File: src/rtl/spn_round_engine.sv
// rtl/spn_round_engine.sv - iterative SPN block cipher core, one round per clock
// Optional decrypt datapath is built when SPN_DECRYPT_EN is defined.
module spn_round_engine #(
    parameter int DATA_W = 16,
    parameter int ROUNDS = 3
) (
    input  logic              clk,
    input  logic              rst,
    input  logic              in_valid,
    output logic              in_ready,
    input  logic [DATA_W-1:0] in_data,
    input  logic [DATA_W-1:0] in_key,
    input  logic              in_decrypt,
    output logic              out_valid,
    input  logic              out_ready,
    output logic [DATA_W-1:0] out_data,
    output logic              busy
);
    localparam int NIB     = DATA_W / 4;
    localparam int CW      = $clog2(ROUNDS + 1);
    localparam int SH_LAST = (4 * ROUNDS) % DATA_W;
    localparam int SH_PEN  = (4 * (ROUNDS - 1)) % DATA_W;
    localparam logic [CW-1:0] LAST_RND = CW'(ROUNDS - 1);

    localparam logic [1:0] S_IDLE = 2'd0;
    localparam logic [1:0] S_RUN  = 2'd1;
    localparam logic [1:0] S_DONE = 2'd2;

    // Nibble i of the table is S(i).
    localparam logic [63:0] SBOX_TBL = 64'hA59B_178F_60DC_243E;

    logic [1:0]        state;
    logic [CW-1:0]     rnd;
    logic [DATA_W-1:0] blk;
    logic [DATA_W-1:0] rk;
    logic [DATA_W-1:0] kf;
    logic [DATA_W-1:0] enc_next;
    logic [DATA_W-1:0] nxt;
    logic [DATA_W-1:0] rk_load;
    logic [DATA_W-1:0] rk_step;
    logic              last;

    function automatic logic [DATA_W-1:0] rotl_c(input logic [DATA_W-1:0] k, input int sh);
        logic [2*DATA_W-1:0] d;
        d = {k, k} << sh;
        return d[2*DATA_W-1:DATA_W];
    endfunction

    function automatic logic [DATA_W-1:0] rotl4(input logic [DATA_W-1:0] k);
        return {k[DATA_W-5:0], k[DATA_W-1:DATA_W-4]};
    endfunction

    function automatic logic [DATA_W-1:0] sub_layer(input logic [DATA_W-1:0] s);
        logic [DATA_W-1:0] o;
        o = '0;
        for (int n = 0; n < NIB; n++)
            o[4*n +: 4] = SBOX_TBL[{s[4*n +: 4], 2'b00} +: 4];
        return o;
    endfunction

    function automatic logic [DATA_W-1:0] perm(input logic [DATA_W-1:0] s);
        logic [DATA_W-1:0] o;
        o = '0;
        for (int n = 0; n < NIB; n++)
            for (int j = 0; j < 4; j++)
                o[j*NIB + n] = s[4*n + j];
        return o;
    endfunction

    assign last      = (rnd == LAST_RND);
    assign in_ready  = (state == S_IDLE) && !rst;
    assign out_valid = (state == S_DONE);
    assign busy      = (state == S_RUN) || (state == S_DONE);
    assign out_data  = blk;

    always_comb begin
        enc_next = sub_layer(blk ^ rk);
        if (last)
            enc_next = enc_next ^ kf;
        else
            enc_next = perm(enc_next);
    end

`ifdef SPN_DECRYPT_EN
    localparam logic [63:0] SINV_TBL = 64'h8054_CFD9_A7E2_13B6;

    logic              mode;
    logic [DATA_W-1:0] dec_pre;
    logic [DATA_W-1:0] dec_next;

    function automatic logic [DATA_W-1:0] rotr4(input logic [DATA_W-1:0] k);
        return {k[3:0], k[DATA_W-1:4]};
    endfunction

    function automatic logic [DATA_W-1:0] inv_sub_layer(input logic [DATA_W-1:0] s);
        logic [DATA_W-1:0] o;
        o = '0;
        for (int n = 0; n < NIB; n++)
            o[4*n +: 4] = SINV_TBL[{s[4*n +: 4], 2'b00} +: 4];
        return o;
    endfunction

    function automatic logic [DATA_W-1:0] perm_inv(input logic [DATA_W-1:0] s);
        logic [DATA_W-1:0] o;
        o = '0;
        for (int n = 0; n < NIB; n++)
            for (int j = 0; j < 4; j++)
                o[4*n + j] = s[j*NIB + n];
        return o;
    endfunction

    // Decrypt walks the round keys backwards starting from K_(ROUNDS-1).
    always_comb begin
        dec_pre  = (rnd == '0) ? (blk ^ kf) : perm_inv(blk);
        dec_next = inv_sub_layer(dec_pre) ^ rk;
        nxt      = mode ? dec_next : enc_next;
        rk_step  = mode ? rotr4(rk) : rotl4(rk);
        rk_load  = in_decrypt ? rotl_c(in_key, SH_PEN) : in_key;
    end

    always_ff @(posedge clk) begin
        if (rst)
            mode <= 1'b0;
        else if (state == S_IDLE && in_valid)
            mode <= in_decrypt;
    end
`else
    logic unused_decrypt;
    assign unused_decrypt = in_decrypt;

    always_comb begin
        nxt     = enc_next;
        rk_step = rotl4(rk);
        rk_load = in_key;
    end
`endif

    always_ff @(posedge clk) begin
        if (rst) begin
            state <= S_IDLE;
            rnd   <= '0;
            blk   <= '0;
            rk    <= '0;
            kf    <= '0;
        end else begin
            case (state)
                S_IDLE: begin
                    if (in_valid) begin
                        blk   <= in_data;
                        rk    <= rk_load;
                        kf    <= rotl_c(in_key, SH_LAST);
                        rnd   <= '0;
                        state <= S_RUN;
                    end
                end
                S_RUN: begin
                    blk <= nxt;
                    rk  <= rk_step;
                    rnd <= rnd + 1'b1;
                    if (last)
                        state <= S_DONE;
                end
                S_DONE: begin
                    if (out_ready)
                        state <= S_IDLE;
                end
                default: state <= S_IDLE;
            endcase
        end
    end
endmodule
File: config.mk
export PLATFORM = ihp-sg13g2
export DESIGN_NAME = spn_round_engine
export DESIGN_NICKNAME = d
export VERILOG_FILES = /design/src/rtl/spn_round_engine.sv
export SDC_FILE = /design/constraint.sdc
export NUM_CORES = 1
export LEC_CHECK = 0
export BUFFER_PORTS_ARGS = -buffer_cell sg13g2_buf_1
export CAP_MARGIN = 20
export CORE_ASPECT_RATIO = 1.2
export CORE_MARGIN = 18
export CORE_UTILIZATION = 55
export CTS_CLUSTER_DIAMETER = 40
export DETAILED_ROUTE_END_ITERATION = 12
export PLACE_DENSITY = 0.74
export SLEW_MARGIN = 20
export SYNTH_ARGS = -nofsm -noshare
export SYNTH_HDL_FRONTEND = slang
export SYNTH_SLANG_ARGS = --single-unit
File: constraint.sdc
create_clock -name clk -period 2.35 [get_ports clk]
set_input_delay 0.47 -clock clk [delete_from_list [all_inputs] [get_ports clk]]
set_output_delay 0.47 -clock clk [all_outputs]
set_load 0.005 [all_outputs]
==> results of run 1 <==
registers in the layout (all words and copies together) (netlist names):
name / flops
kf: 16
out_data: 16
rk: 16
rnd: 2
state: 2
logic make-up (layout without fill, tap and decap cells):
kind of cell,Yosys count,count (layout),synth area share [%]
xor+xnor,44,44,10.5
buf+inv,31,102,3.97
other cells,1,52,0.119
simple gates,155,155,20.1
flops,52,52,41.9
mux,21,21,6.30
compound gates,103,103,17.1
cell usage in the layout, fill, tap and decap left out:
cell and n:
buf_1 81, nor2_1 58, nand2_1 55, dfrbpq_1 52, tiehi 52, a21oi_1 45
o21ai_1 32, nor3_1 24, xnor2_1 24, mux2_1 20, xor2_1 20, a221oi_1 12
inv_1 11, buf_4 9, a22oi_1 7, nand2b_1 6, a21o_1 6, and2_1 2
nor2b_1 2, and3_1 2, nand2_2 1, inv_2 1, a21oi_2 1, nand3_1 1
or2_1 1, nor4_1 1, mux2_2 1, or3_1 1, nor3_2 1
per-stage QoR:
step / utilization [%] / hold WS (ns) / total power, mW
3_3_place_gp: 63.2 / 0.291 / 1.84
3_5_place_dp: 63.2 / 0.296 / 1.85
5_1_grt: 64.6 / 0.325 / 2.30
6_report: 64.6 / 0.304 / 2.20
4_1_cts: 64.6 / 0.310 / 2.20
2_1_floorplan: - / 0.278 / 1.71
layout make-up:
cell class / count / area, µm²
clock buffers: 9 / 131
clock inverters: 4 / 21.8
fillers: 585 / 3840
inverters: 8 / 45.4
multi-input cells: 323 / 3280
flip-flops and latches: 52 / 2550
tie cells: 52 / 377
repair buffers: 81 / 588
power breakdown:
group,switching (mW),internal [mW],total [mW]
Combinational,0.303,0.211,0.514
Clock,0.203,0.147,0.350
Sequential,0.0535,1.28,1.34
Total,0.559,1.64,2.20
path summary, 6_finish.rpt:
path	startpoint	slack (ns)	cells past startpoint	endpoint
worst min-delay path	kf[0]$_SDFFE_PP0P_	0.30	2	kf[0]$_SDFFE_PP0P_
worst max register to register	state[0]$_SDFFE_PP0P_	0.81	7	rk[6]$_SDFFE_PP0P_
worst max-delay path	state[0]$_SDFFE_PP0P_	0.81	7	rk[6]$_SDFFE_PP0P_
worst min register to register	kf[0]$_SDFFE_PP0P_	0.30	2	kf[0]$_SDFFE_PP0P_
metal layers:
layer,GRT usage (%),part of all wire (%)
Metal2,27.8,54
Metal5,0,0.23
Metal4,0.470,5.2
Metal3,13.9,41
critical path: cells and delay by family (launching register included):
family | cells | cell delay, ns
buffers and inverters | 3 | 0.55
and+or+nand+nor | 3 | 0.37
DFF | 1 | 0.28
muxes | 1 | 0.22
==> results.py, run 1 <==
metrics = {
    "global_route": {
        "grt_pass1_vias": 3268,
        "grt_pass1_wl_um": 21600,
        "grt_max_degree": 9,
        "grt_antenna_before_repair": 0,
        "track_usage_pct": 9.99,
        "grt.overflow.total": 0,
    },
    "detailed_routing": {
        "ant_nets": 0,
        "wire_per_inst_um": 26.0,
        "dr_wl_metal3_um": 5620,
        "drt-initial-drc-count": 281,
        "vias": 3220,
        "dr_wl_metal4_um": 721,
        "wl_metal2_um": 7390,
        "route.detailed.drc": 0,
        "wirelength_um": 13800,
        "via_per_inst": 6.09,
        "dr.pass1.iters": 5,
    },
    "clock_tree": {
        "cts.sinks": 52,
        "cts_max_level": 3,
        "cts_buffer_depth": 2,
        "clock_latency_ns": 0.24,
        "cts_tree": "built",
        "clk_pin_slew_worst_paths_ns": 0.05,
        "root_buffer": "buf_4",
        "cts_hold_buf": 0,
        "cts_made_buffers": 9,
        "cts_setup_buffers": 0,
        "ctsResizeCount": 0,
    },
    "floorplanning": {
        "die_h_um": 151,
        "row_count": 30,
        "fp.dieW_um": 132,
        "die_area_um2": 20000,
        "pin_count": 56,
        "tap_cells": 0,
        "start_util_pct": 56.1,
        "core_um2": 10800,
    },
    "finish": {
        "design_area_um2": 6990,
        "area_growth_pct": 15.0,
        "drive_gt1_share_pct": 2.65,
        "layout.nets": 564,
        "final_cells": 529,
        "diodes": 0,
    },
    "logic_synthesis": {
        "syn_area_um2": 6080,
        "yosysTopAreaCell": "dfrbpq_1",
        "synth_warnings": 1,
        "synth_top_area_share_pct": 41.9,
        "synthTopCellsByCount": "nor2_1 (58), nand2_1 (55), dfrbpq_1 (52)",
        "synth_cell_types": 30,
        "synth_area_leaders": "dfrbpq_1 (42%), nor2_1 (6.9%), a21oi_1 (6.7%)",
        "syn_inst": 407,
        "syn_avg_cell_area_um2": 14.9,
        "yosysSeqAreaShare_pct": 41.9,
        "synth-seq-cells": 52,
        "synthFlopType": "dfrbpq_1",
        "synth_most_common_cell": "nor2_1",
    },
    "run_status": {
        "status": "finished clean",
    },
    "critical_path": {
        "crit_type": "reg2reg",
        "end_kind": "flop",
        "critPathMaxFanout": 8,
        "cp_slowest_cell": "dfrbpq_1",
        "start_kind": "flop",
        "critical_path.cell_chain": "inv_2, nor2_1, buf_1, buf_1, mux2_1, nor2_1, nor3_1",
        "crit_arrival_ns": 1.65,
        "crit_path_max_incr_delay_ns": 0.28,
        "critPathRequiredTime_ns": 2.47,
    },
    "placed_design": {
        "gp_congestion": 0.497,
        "dpl_cell_area_um2": 6840,
        "numPortBuffers": 54,
        "pre_cts_ws_ns": 0.632,
        "place_hpwl_um": 10900,
        "dpl.cell_count": 516,
    },
    "pwr": {
        "max-vdd-ir-drop_v": 0.00208,
        "p_leak_nw": 264,
        "power_density_nw_per_um2": 315,
    },
    "sta": {
        "maxSlewViolCount": 0,
        "setup_viol": 0,
        "fanout_violations": 0,
        "finalSetupTns_ns": 0,
        "max_slew_margin_pct": 79.7,
        "period_minus_slack_ns": 1.54,
        "worst-slew-pin-transition_ns": 0.508,
        "skew_ns": 0.00788,
        "fmax_mhz": 651,
        "rsz0062_at_grt": "false",
        "worst_slack_ns": 0.813,
        "min_period_over_period_pct": 65.4,
        "hold_viol": 0,
    },
    "run": {
        "maxCapViolCount": 0,
    },
    "hold_path": {
        "holdCritPathClass": "reg2reg",
    },
}
(Power assumes the default switching activity.)
==> run 2: changes to the inputs <==
Settings changed: ABC_AREA set to 1.
Clock period 2.35 ns to 1.5 ns, I/O delays scaled along.
==> results.py, run 2 <==
metrics = {
    "critical_path": {
        "crit_path_max_incr_delay_ns": 0.23,
        "end_kind": "output port",
        "worstRegToRegCells": 8,
        "critical_path.cell_chain": "inv_2, nor2_1, inv_1, nand2b_1, buf_1",
        "critPathBufInv": 3,
        "critPathRequiredTime_ns": 1.20,
        "rrSetupSlack_ns": 0.25,
        "worstReg2RegEnd": "out_data[6]$_SDFFE_PP0P_",
        "crit_type": "reg2out",
        "cp_slowest_cell": "dfrbpq_1",
        "critPathMaxFanout": 7,
        "crit_arrival_ns": 1.10,
        "critPathTopFamily": "buffers and inverters",
        "timing.rr.start": "rk[4]$_SDFFE_PP0P_",
        "critPathLaunch": "state[0]$_SDFFE_PP0P_",
        "start_kind": "flop",
    },
    "floorplanning": {
        "row_count": 30,
        "core_um2": 10900,
        "die_h_um": 152,
        "fp.dieW_um": 133,
        "start_util_pct": 56.5,
        "die_area_um2": 20200,
        "pin_count": 56,
        "tap_cells": 0,
    },
    "logic_synthesis": {
        "synth_top_area_share_pct": 41.2,
        "syn_area_um2": 6180,
        "yosysTopAreaCell": "dfrbpq_1",
        "synth_most_common_cell": "a21oi_1",
        "synth_cell_types": 23,
        "yosysSeqAreaShare_pct": 41.2,
        "synth-seq-cells": 52,
        "syn_inst": 448,
        "syn_avg_cell_area_um2": 13.8,
        "synth_warnings": 1,
        "synthFlopType": "dfrbpq_1",
        "synth_area_leaders": "dfrbpq_1 (41%), a21oi_1 (12%), o21ai_1 (9.1%)",
        "synthTopCellsByCount": "a21oi_1 (84), nand2_1 (70), o21ai_1 (62)",
    },
    "finish": {
        "layout.nets": 618,
        "area_growth_pct": 15.1,
        "final_core_util_pct": 65.0,
        "drive_gt1_share_pct": 4.46,
        "final_common_cell": "buf_1",
        "diodes": 0,
        "layout_common_cells": "buf_1 (93), a21oi_1 (84), nand2_1 (70), o21ai_1 (62)",
    },
    "global_route": {
        "grt_pass1_vias": 3212,
        "grt.overflow.total": 0,
        "grt_antenna_before_repair": 0,
        "grt_pass1_wl_um": 20500,
        "grt_max_degree": 9,
        "track_usage_pct": 9.02,
    },
    "placed_design": {
        "pre_cts_ws_ns": 0.234,
        "numPortBuffers": 54,
        "gp_congestion": 0.486,
        "place_hpwl_um": 10500,
    },
    "clock_tree": {
        "cts_max_level": 3,
        "clk_pin_slew_worst_paths_ns": 0.05,
        "cts_made_buffers": 9,
        "cts_hold_buf": 0,
        "root_buffer": "buf_4",
        "ctsResizeCount": 0,
        "cts.sinks": 52,
        "cts_tree": "built",
        "cts_buffer_depth": 2,
        "cts_setup_buffers": 0,
        "clock_latency_ns": 0.23,
    },
    "sta": {
        "period_minus_slack_ns": 1.40,
        "worst-slew-pin-transition_ns": 0.275,
        "finalSetupTns_ns": 0,
        "worst_slack_ns": 0.0997,
        "maxSlewViolCount": 0,
        "fanout_violations": 0,
        "setup_viol": 0,
        "hold_viol": 0,
        "rsz0062_at_grt": "false",
        "whs_ns": 0.266,
        "skew_ns": 0.00528,
        "max_slew_margin_pct": 89.0,
        "min_period_over_period_pct": 93.4,
        "fmax_mhz": 714,
    },
    "pwr": {
        "max-vdd-ir-drop_v": 0.00584,
        "power_density_nw_per_um2": 490,
        "power_mw": 3.48,
        "p_leak_nw": 263,
    },
    "detailed_routing": {
        "wire_per_inst_um": 22.1,
        "ant_nets": 0,
        "top_layer": "Metal5",
        "dr_wl_metal4_um": 591,
        "dr_wl_metal3_um": 5380,
        "via_per_inst": 5.60,
        "wl_metal2_um": 6850,
        "vias": 3267,
        "drt-initial-drc-count": 212,
        "dr.pass1.iters": 4,
        "wirelength_um": 12900,
        "route.detailed.drc": 0,
    },
    "run": {
        "maxCapViolCount": 0,
    },
    "run_status": {
        "status": "finished clean",
    },
    "hold_path": {
        "min_from": "out_ready",
        "whs_path_depth": 3,
        "whs_endpoint": "state[1]$_SDFFE_PP0P_",
        "holdCritPathClass": "in2reg",
    },
}
[run 2: per-stage QoR]
| stage | instances | cell area, µm² |
|---|---|---|
| 6_report | 583 | 7110 |
| 5_1_grt | 583 | 7110 |
| 4_1_cts | 583 | 7110 |
| 3_5_place_dp | 570 | 6960 |
| 3_3_place_gp | 570 | 6960 |
| 2_1_floorplan | 499 | 6550 |
[run 2: kinds of logic (layout without fill, tap and decap cells)]
kind of cell           after synthesis  in the layout  share of synthesized area, %
AND/OR/NAND/NOR                    150            150                          19.9
flip-flops                          52             52                          41.2
other                                1             52                         0.117
buffers and inverters               58            142                          7.75
XOR/XNOR                            36             36                          8.46
AO/OA/AOI/OAI                      151            151                          22.5
[run 2: area by class of cell]
type | count | area (µm²)
Timing Repair Buffer | 96 | 702
Inverter | 33 | 185
Clock inverter | 4 | 21.8
Sequential cell | 52 | 2550
Fill cell | 613 | 3830
Clock buffer | 9 | 131
Multi-Input combinational cell | 337 | 3150
Tie cell | 52 | 377
[run 2: how the worst max path moves through the flow]
stage | slack (ns) | to | cells after the start
4_1_cts | 0.11 | busy | 5
6_report | 0.1 | busy | 5
3_3_place_gp | 0.24 | out_data[8]$_SDFFE_PP0P_ | 6
2_1_floorplan | 0.48 | out_data[6]$_SDFFE_PP0P_ | 8
3_5_place_dp | 0.23 | out_data[0]$_SDFFE_PP0P_ | 6
5_1_grt | 0.01 | busy | 5
[run 2: routing by layer]
| layer | vias to the layer above | GRT usage [%] |
|---|---|---|
| Metal1 | 1740 | - |
| Metal2 | 1432 | 23.9 |
| Metal4 | 2 | 0.0688 |
| Metal5 | - | 0 |
| Metal3 | 93 | 13.3 |
[run 2: power breakdown]
| part | switching (mW) | internal, mW | total (mW) |
|---|---|---|---|
| Sequential | 0.0829 | 2.03 | 2.11 |
| Combinational | 0.516 | 0.321 | 0.837 |
| Clock | 0.307 | 0.230 | 0.536 |
[run 2: worst reg2reg max path, delay by kind of cell, from the launching register on]
family	cells	stage delay [ns]
AOI/OAI and AO/OA	1	0.06
and+or+nand+nor	4	0.33
DFF	1	0.23
xor gates and xnor gates	2	0.44
buffers and inverters	1	0.07
==> run 3: changes to the inputs <==
Settings changed: PLACE_DENSITY 0.74 to 0.75.
==> results.py, run 3 (same netlist as run 2, synthesis figures left out) <==
metrics = {
    "run_status": {
        "status": "finished clean",
    },
    "critical_path": {
        "crit_arrival_ns": 0.98,
        "crit_type": "reg2out",
        "critPathMaxFanout": 7,
        "critPathRequiredTime_ns": 1.20,
        "worstReg2RegEnd": "out_data[6]$_SDFFE_PP0P_",
        "worstRegToRegCells": 8,
        "end_kind": "output port",
        "timing.rr.start": "rk[4]$_SDFFE_PP0P_",
        "rrSetupSlack_ns": 0.25,
        "start_kind": "flop",
    },
    "clock_tree": {
        "cts_buffer_depth": 2,
        "cts_max_level": 3,
        "cts_setup_buffers": 0,
        "cts_made_buffers": 9,
        "clk_pin_slew_worst_paths_ns": 0.05,
        "clock_latency_ns": 0.23,
        "cts.sinks": 52,
        "root_buffer": "buf_4",
        "cts_hold_buf": 0,
        "cts_tree": "built",
    },
    "floorplanning": {
        "die_h_um": 152,
        "fp.dieW_um": 133,
        "tap_cells": 0,
        "die_area_um2": 20200,
        "row_count": 30,
        "pin_count": 56,
        "start_util_pct": 56.5,
        "core_um2": 10900,
    },
    "detailed_routing": {
        "ant_nets": 0,
        "vias": 3226,
        "wire_per_inst_um": 22.2,
        "drt-initial-drc-count": 183,
        "wirelength_um": 12900,
        "via_per_inst": 5.54,
        "route.detailed.drc": 0,
        "dr.pass1.iters": 4,
    },
    "hold_path": {
        "min_from": "out_ready",
        "whs_path_depth": 3,
        "whs_endpoint": "state[1]$_SDFFE_PP0P_",
        "holdCritPathClass": "in2reg",
    },
    "pwr": {
        "max-vdd-ir-drop_v": 0.00448,
        "power.internal_mw": 2.58,
        "p_leak_nw": 261,
        "seq_power_share_pct": 60.5,
        "clkPwrFrac_pct": 15.7,
        "pwr-share-comb_pct": 23.8,
        "p_sw_share_pct": 26.1,
        "power_density_nw_per_um2": 491,
        "switching_power_mw": 0.911,
    },
    "placed_design": {
        "gp_congestion": 0.473,
        "place_hpwl_um": 10400,
        "dpl.cell_count": 569,
        "dpl_cell_area_um2": 6950,
        "numPortBuffers": 54,
    },
    "sta": {
        "finalSetupTns_ns": 0,
        "worst-slew-pin-transition_ns": 0.269,
        "fanout_violations": 0,
        "hold_viol": 0,
        "setup_viol": 0,
        "max_slew_margin_pct": 89.3,
        "rsz0062_at_grt": "false",
        "maxSlewViolCount": 0,
        "min_period_over_period_pct": 85.5,
        "whs_ns": 0.274,
        "period_minus_slack_ns": 1.28,
        "skew_ns": 0.00525,
        "fmax_mhz": 780,
    },
    "global_route": {
        "grt_pass1_vias": 3226,
        "grt_antenna_before_repair": 0,
        "grt.overflow.total": 0,
        "grt_pass1_wl_um": 20400,
        "track_usage_pct": 9.00,
        "grt_max_degree": 9,
    },
    "finish": {
        "layout.nets": 617,
        "final_common_cell": "buf_1",
        "design_area_um2": 7110,
        "final_cells": 582,
        "final_core_util_pct": 64.9,
        "diodes": 0,
        "drive_gt1_share_pct": 4.47,
        "area_growth_pct": 15.0,
        "layout_common_cells": "buf_1 (94), a21oi_1 (84), nand2_1 (70), o21ai_1 (62)",
    },
    "run": {
        "maxCapViolCount": 0,
    },
}
[run 3: worst max-delay path by stage]
stage	from	end	slack [ns]	cells past startpoint
3_5_place_dp	in_valid	out_data[5]$_SDFFE_PP0P_	0.18	7
2_1_floorplan	out_data[4]$_SDFFE_PP0P_	out_data[6]$_SDFFE_PP0P_	0.48	8
3_3_place_gp	in_valid	out_data[5]$_SDFFE_PP0P_	0.22	7
6_report	state[0]$_SDFFE_PP0P_	busy	0.22	5
4_1_cts	state[0]$_SDFFE_PP0P_	busy	0.06	5
5_1_grt	state[0]$_SDFFE_PP0P_	busy	0.13	5
[run 3: layout make-up]
type / count / area (µm²)
clock inverter: 4 / 21.8
timing repair buffer: 95 / 691
tie: 52 / 377
clock buffer: 9 / 131
multi-input combinational: 337 / 3150
fill: 625 / 3840
sequential: 52 / 2550
inverter: 33 / 187
[run 3: critical path: stages (launching register included)]
cell      delay [ns]
dfrbpq_1        0.21
inv_2           0.09
nor2_2          0.16
inv_2           0.14
nand2b_1        0.06
buf_1           0.09
[run 3: power groups by stage]
stage	sequential, mW	combinational (mW)	clock (mW)
after CTS	2.11	0.829	0.556
after global routing	2.12	0.944	0.613
after global placement	2.13	0.797	0
final	2.11	0.832	0.547
after detailed placement	2.14	0.823	0
after floorplan	2.11	0.630	0
[run 3: through the flow]
| step | total power, mW | worst slack [ns] |
|---|---|---|
| floorplan | 2.74 | 0.482 |
| global placement | 2.93 | 0.224 |
| detailed placement | 2.96 | 0.184 |
| CTS | 3.49 | 0.0609 |
| global route | 3.67 | 0.129 |
| finish | 3.49 | 0.218 |
[run 3: routing by layer]
metal   vias to the layer above  routed length, µm  GRT usage [%]
Metal3                       83               5280           13.1
Metal1                     1740                  -              -
Metal4                        3                621              0
Metal5                        -                 26              0
Metal2                     1400               6970           24.2
[run 3: repair_timing]
item,4_1_cts,5_1_grt
resized for setup,1,1
setup endpoints to repair,1,1
cloned,0,0
